`src/rtl/output1_monitor_pkg.sv`:
```
// Shared constants and the pattern-matcher step function for output1_monitor.
// The FSM state is the number of pattern bits matched so far (oldest bit first).
package output1_monitor_pkg;

  localparam logic [1:0] S_IDLE = 2'd0;
  localparam logic [1:0] S_1    = 2'd1;
  localparam logic [1:0] S_10   = 2'd2;
  localparam logic [1:0] S_101  = 2'd3;

  localparam logic [3:0] PATTERN_DEF = 4'b1011;

  // Returns {hit, next_state}: hit when the full pattern has just completed, next_state
  // is the longest proper suffix of the seen bits that is still a pattern prefix.
  function automatic logic [2:0] pat_step(input logic [1:0] st, input logic b,
                                          input logic [3:0] pat);
    logic [3:0] seq;
    logic       hit;
    logic       ok;
    logic [1:0] nxt;
    int         len;
    len = int'(st) + 1;
    seq = 4'b0000;
    ok  = 1'b0;
    for (int i = 0; i < 4; i++) begin
      if (i < int'(st)) seq[i] = pat[3-i];
      else if (i == int'(st)) seq[i] = b;
    end
    hit = (len == 4);
    for (int i = 0; i < 4; i++) begin
      if (seq[i] != pat[3-i]) hit = 1'b0;
    end
    nxt = S_IDLE;
    for (int k = 1; k < 4; k++) begin
      if (k <= len) begin
        ok = 1'b1;
        for (int j = 0; j < k; j++) begin
          if (seq[len-k+j] != pat[3-j]) ok = 1'b0;
        end
        if (ok) nxt = 2'(k);
      end
    end
    return {hit, nxt};
  endfunction

endpackage

```
`src/rtl/output1_monitor_sync_2ff.sv`:
```
// Generic 1-bit two-flop synchroniser with synchronous active-high reset to 0.
// Also used for the A..D switch inputs of the wrapper.
module sync_2ff (
  input  logic clk,
  input  logic rst,
  input  logic d,
  output logic q
);

  logic s1;

  always_ff @(posedge clk) begin
    if (rst) begin
      s1 <= 1'b0;
      q  <= 1'b0;
    end else begin
      s1 <= d;
      q  <= s1;
    end
  end

endmodule

```
`src/rtl/output1_monitor.sv`:
```
// Synchronises Output1, counts its EN-qualified rising edges (saturating, sticky overflow)
// and flags completion of PATTERN on EN-strobed samples of Level.
//   state  | meaning
//   S_IDLE | no pattern prefix matched
//   S_1    | first pattern bit matched
//   S_10   | first two pattern bits matched
//   S_101  | first three pattern bits matched
module output1_monitor
  import output1_monitor_pkg::*;
#(
  parameter int         CNT_W   = 8,
  parameter logic [3:0] PATTERN = PATTERN_DEF
) (
  input  logic             CLK,
  input  logic             RST,
  input  logic             Output1,
  input  logic             EN,
  input  logic             CLR,
  output logic             Level,
  output logic [CNT_W-1:0] Count,
  output logic             Overflow,
  output logic             Detect
);

  logic       level_s;
  logic       level_d;
  logic       rise;
  logic [1:0] state;
  logic [2:0] step;

  sync_2ff u_sync (
    .clk (CLK),
    .rst (RST),
    .d   (Output1),
    .q   (level_s)
  );

  assign Level = level_s;
  assign rise  = level_s & ~level_d;
  assign step  = pat_step(state, level_s, PATTERN);

  // Edge history keeps running through CLR so a clear never fabricates a rise.
  always_ff @(posedge CLK) begin
    if (RST) level_d <= 1'b0;
    else     level_d <= level_s;
  end

  always_ff @(posedge CLK) begin
    if (RST || CLR) begin
      Count    <= '0;
      Overflow <= 1'b0;
      state    <= S_IDLE;
      Detect   <= 1'b0;
    end else if (EN) begin
      if (rise) begin
        if (Count == '1) Overflow <= 1'b1;
        else             Count    <= Count + 1'b1;
      end
      state  <= step[1:0];
      Detect <= step[2];
    end else begin
      Detect <= 1'b0;
    end
  end

endmodule
```
`config.mk`:
```
export PLATFORM = asap7
export DESIGN_NAME = output1_monitor
export DESIGN_NICKNAME = d
export VERILOG_FILES = /design/src/rtl/output1_monitor_pkg.sv /design/src/rtl/output1_monitor_sync_2ff.sv /design/src/rtl/output1_monitor.sv
export SDC_FILE = /design/constraint.sdc
export NUM_CORES = 1
export LEC_CHECK = 0
export ABC_CLOCK_PERIOD_IN_PS = 230
export BUFFER_PORTS_ARGS = -buffer_cell BUFx2_ASAP7_75t_R
export CELL_PAD_IN_SITES_DETAIL_PLACEMENT = 1
export CELL_PAD_IN_SITES_GLOBAL_PLACEMENT = 1
export CORE_MARGIN = 0.75
export CORE_UTILIZATION = 39
export CORNER = TC
export CTS_BUF_LIST = BUFx4_ASAP7_75t_R
export CTS_CLUSTER_SIZE = 16
export DETAILED_ROUTE_END_ITERATION = 10
export PLACE_DENSITY_LB_ADDON = 0.08
export SYNTH_ARGS = -nofsm -noshare
export SYNTH_HDL_FRONTEND = slang
export SYNTH_SLANG_ARGS = --single-unit
```
`constraint.sdc`:
```
# times in ps, capacitances in fF
create_clock -name CLK -period 230 [get_ports CLK]
set_clock_uncertainty 15 [all_clocks]
set_input_delay 11.5 -clock CLK [delete_from_list [all_inputs] [get_ports CLK]]
set_output_delay 11.5 -clock CLK [all_outputs]
set_load 5 [all_outputs]
```
==> metrics <==
status completed; ANT nets after route 0; area leader, netlist DFFHQNx1; GRT overflow 0; largest net degree at the start of global routing 10; Fin. Hold Viols 0; CTS tree done; library cells used by synthesis 17; Hold EP state[0]; Critical R2R Capture Count[6]; R2R Path Start Count[0]; largest family of logic cells by synthesized area simple AND/OR/NAND/NOR gates; GRT M3 Usage 13.1%; worst-path fanout max 5; Yosys reg bits 15; H-tree Lvls 1; die footprint roughly 42 um^2; Cell Rows 18; critical path class reg2reg; Worst-Margin Slew roughly 52 ps; via/cell ratio approximately 5.2; placed inst area ~12 um^2; area of the core 24.1 um^2; GRT Total Usage approximately 6.0%; total number of vias 786; share of layout cells above drive strength 1 47.4%; Reg2Reg Setup Slack 5 ps; Yosys top cell area share 44.5%; first-pass GRT wire length about 320 um; warnings from Yosys 1; Compound-Gate Fraction of Synth Area about 14%; chip width around 6.5 um; Final Cycle Share 97.9%; Nets 122; register area share after synthesis 44.5%; pins over their slew limit 0; simple-gate share of the synthesized area 31.5%; CTS buffer count 3; reg2reg path depth 4; min-delay src EN; busiest grt layer M3; DRC Markers 0; Num Clock Sinks 15; M2 Track Usage GR 10.8%; Routed WL 189 um; Synth Net Count 84; Worst Path Required 262 ps; CP startpoint kind flop; Max-Cap Viols 0; ANT cells 0; GR Layer Usage M4 around 2.1%; Layout Area Growth over Synthesis 39.2%; hold path depth 3; RSZ-0062 raised after global routing no; detailed placement HPWL 139 um; vias in the first global route about 800; cell count after synthesis 79; Post-Syn Area 9.83 um^2; largest cells by area after synthesis DFFHQNx1 (45%), NOR2x1 (7.1%), INVx1 (6.7%), OR3x1 (6.2%), OA211x2 (4.7%); pwr dens 10200 mW/mm^2; num ports 16; Setup Slack @ Placement -1.45 ps; Initial Util 40.7%; DRT Pass-1 Iters 2; relative slew slack 83.8%; Crit. End Element flop; setup ws final 4.78 ps; IO buf count 15; Placer Congestion 0.483; deepest clock path buffer count 2; max frequency between 4 and 5 GHz; wire per inst approximately 1.2 um; clock latency on the worst-skew pair a little over 50 ps; post-synthesis adder-cell area fraction 0%; Hold Path Class in2reg; Peak VDD IR around 3.3 mV; Avg Synthesized Cell Area 0.124 um^2; XOR/XNOR Fraction of Synth Area 0%; Die H 6.52 um; post-CTS setup buffer count 0; min cycle time layout ~230 ps; Initial DRC Count 7; fin area 13.7 um^2; Worst EP arrival around 260 ps; clock-pin slew on the worst setup and hold paths 20 ps; clock root buffer BUFx4; Setup Viol. Count Final 0; static leakage 13.3 nW
==> critical path, cell delays in order (launching register included) <==
cell	delay [ps]
DFFHQNx1	55
OR4x1	46
OR3x2	46
OR4x1	40
AND3x2	19
==> routing by layer <==
metal	vias to the layer above	wire (um)
M1	332	-
M2	405	70
M3	34	95
M4	15	12
M5	0	10
M6	0	0
M7	-	0
==> layout make-up <==
type	count	area, um^2
clock buffers	3	0.306
clock inverters	1	0.0583
fillers	207	10.5
inverters	15	0.656
multi-input cells	47	4.53
flip-flops and latches	15	4.37
well taps	36	1.05
repair buffers	35	2.70
==> cells by family after synthesis <==
family	count (synthesis)
simple gates	34
buf+inv	18
flops	15
compound gates	12
==> cells in the mapped netlist (all sizes together) <==
| library cell | instances |
|---|---|
| AND2 | 1 |
| AND3 | 4 |
| BUF | 3 |
| DFFHQN | 15 |
| INV | 15 |
| NAND2 | 5 |
| NOR2 | 8 |
| OA21 | 4 |
| OA211 | 4 |
| OAI21 | 4 |
| OR2 | 4 |
| OR3 | 7 |
| OR4 | 4 |
| OR5 | 1 |
==> timing repair <==
item / CTS / global route
gates cloned: 0 / 1
resized for setup: 1 / 0
hold buffers: 10 / 0
hold endpoints to repair: 12 / 0
pin swaps: 0 / 1
setup endpoints to repair: 1 / 1
==> sequential cells by signal, indices dropped and copies added (netlist names) <==
name / cells
Count: 8
state: 2
Overflow: 1
level_d: 1
u_sync.q: 1
Detect: 1
u_sync.s1: 1
==> stage by stage <==
| step | util (%) | setup TNS (ps) | hold slack [ps] | std cells | power (mW) |
|---|---|---|---|---|---|
| 3_5_place_dp | 51.7 | -1.45 | 18.0 | 137 | 0.0897 |
| 5_1_grt | 56.6 | 0 | 0.700 | 152 | 0.144 |
| 6_report | 56.6 | 0 | 0.987 | 152 | 0.140 |
| 4_1_cts | 56.3 | 0 | 1.08 | 151 | 0.140 |
| 3_3_place_gp | 51.7 | 0 | 18.1 | 137 | 0.0896 |
| 2_1_floorplan | - | -5.14 | -8.00 | 79 | 0.0868 |
==> where the power goes <==
| group | switching (mW) | leakage, nW | internal, mW |
|---|---|---|---|
| registers | 0.000550 | 3.30 | 0.0779 |
| logic | 0.00564 | 9.63 | 0.00560 |
| clock network | 0.0256 | 0.409 | 0.0247 |
| total | 0.0318 | 13.3 | 0.108 |
==> cells in the final DEF (no fill, tap or decap), drive strengths merged <==
master / netlist / routed
OR4: 4 / 4
NOR2: 8 / 8
OA211: 4 / 4
DFFHQN: 15 / 15
AND3: 4 / 4
OR5: 1 / 1
OA21: 4 / 4
INV: 15 / 16
OR3: 7 / 8
OAI21: 4 / 4
NAND2: 5 / 5
BUF: 3 / 38
AND2: 1 / 1
OR2: 4 / 4
==> how the worst max path moves through the flow <==
stage / startpoint / end / slack, ps
floorplan: Count[1] / Count[6] / -4
global placement: Count[2] / Count[6] / 1
detailed placement: Count[2] / Count[6] / -1
CTS: Count[0] / Count[6] / 3
global route: Count[0] / Count[6] / 0.8
finish: Count[0] / Count[6] / 5
No activity file was read; power rests on OpenSTA's default activity.
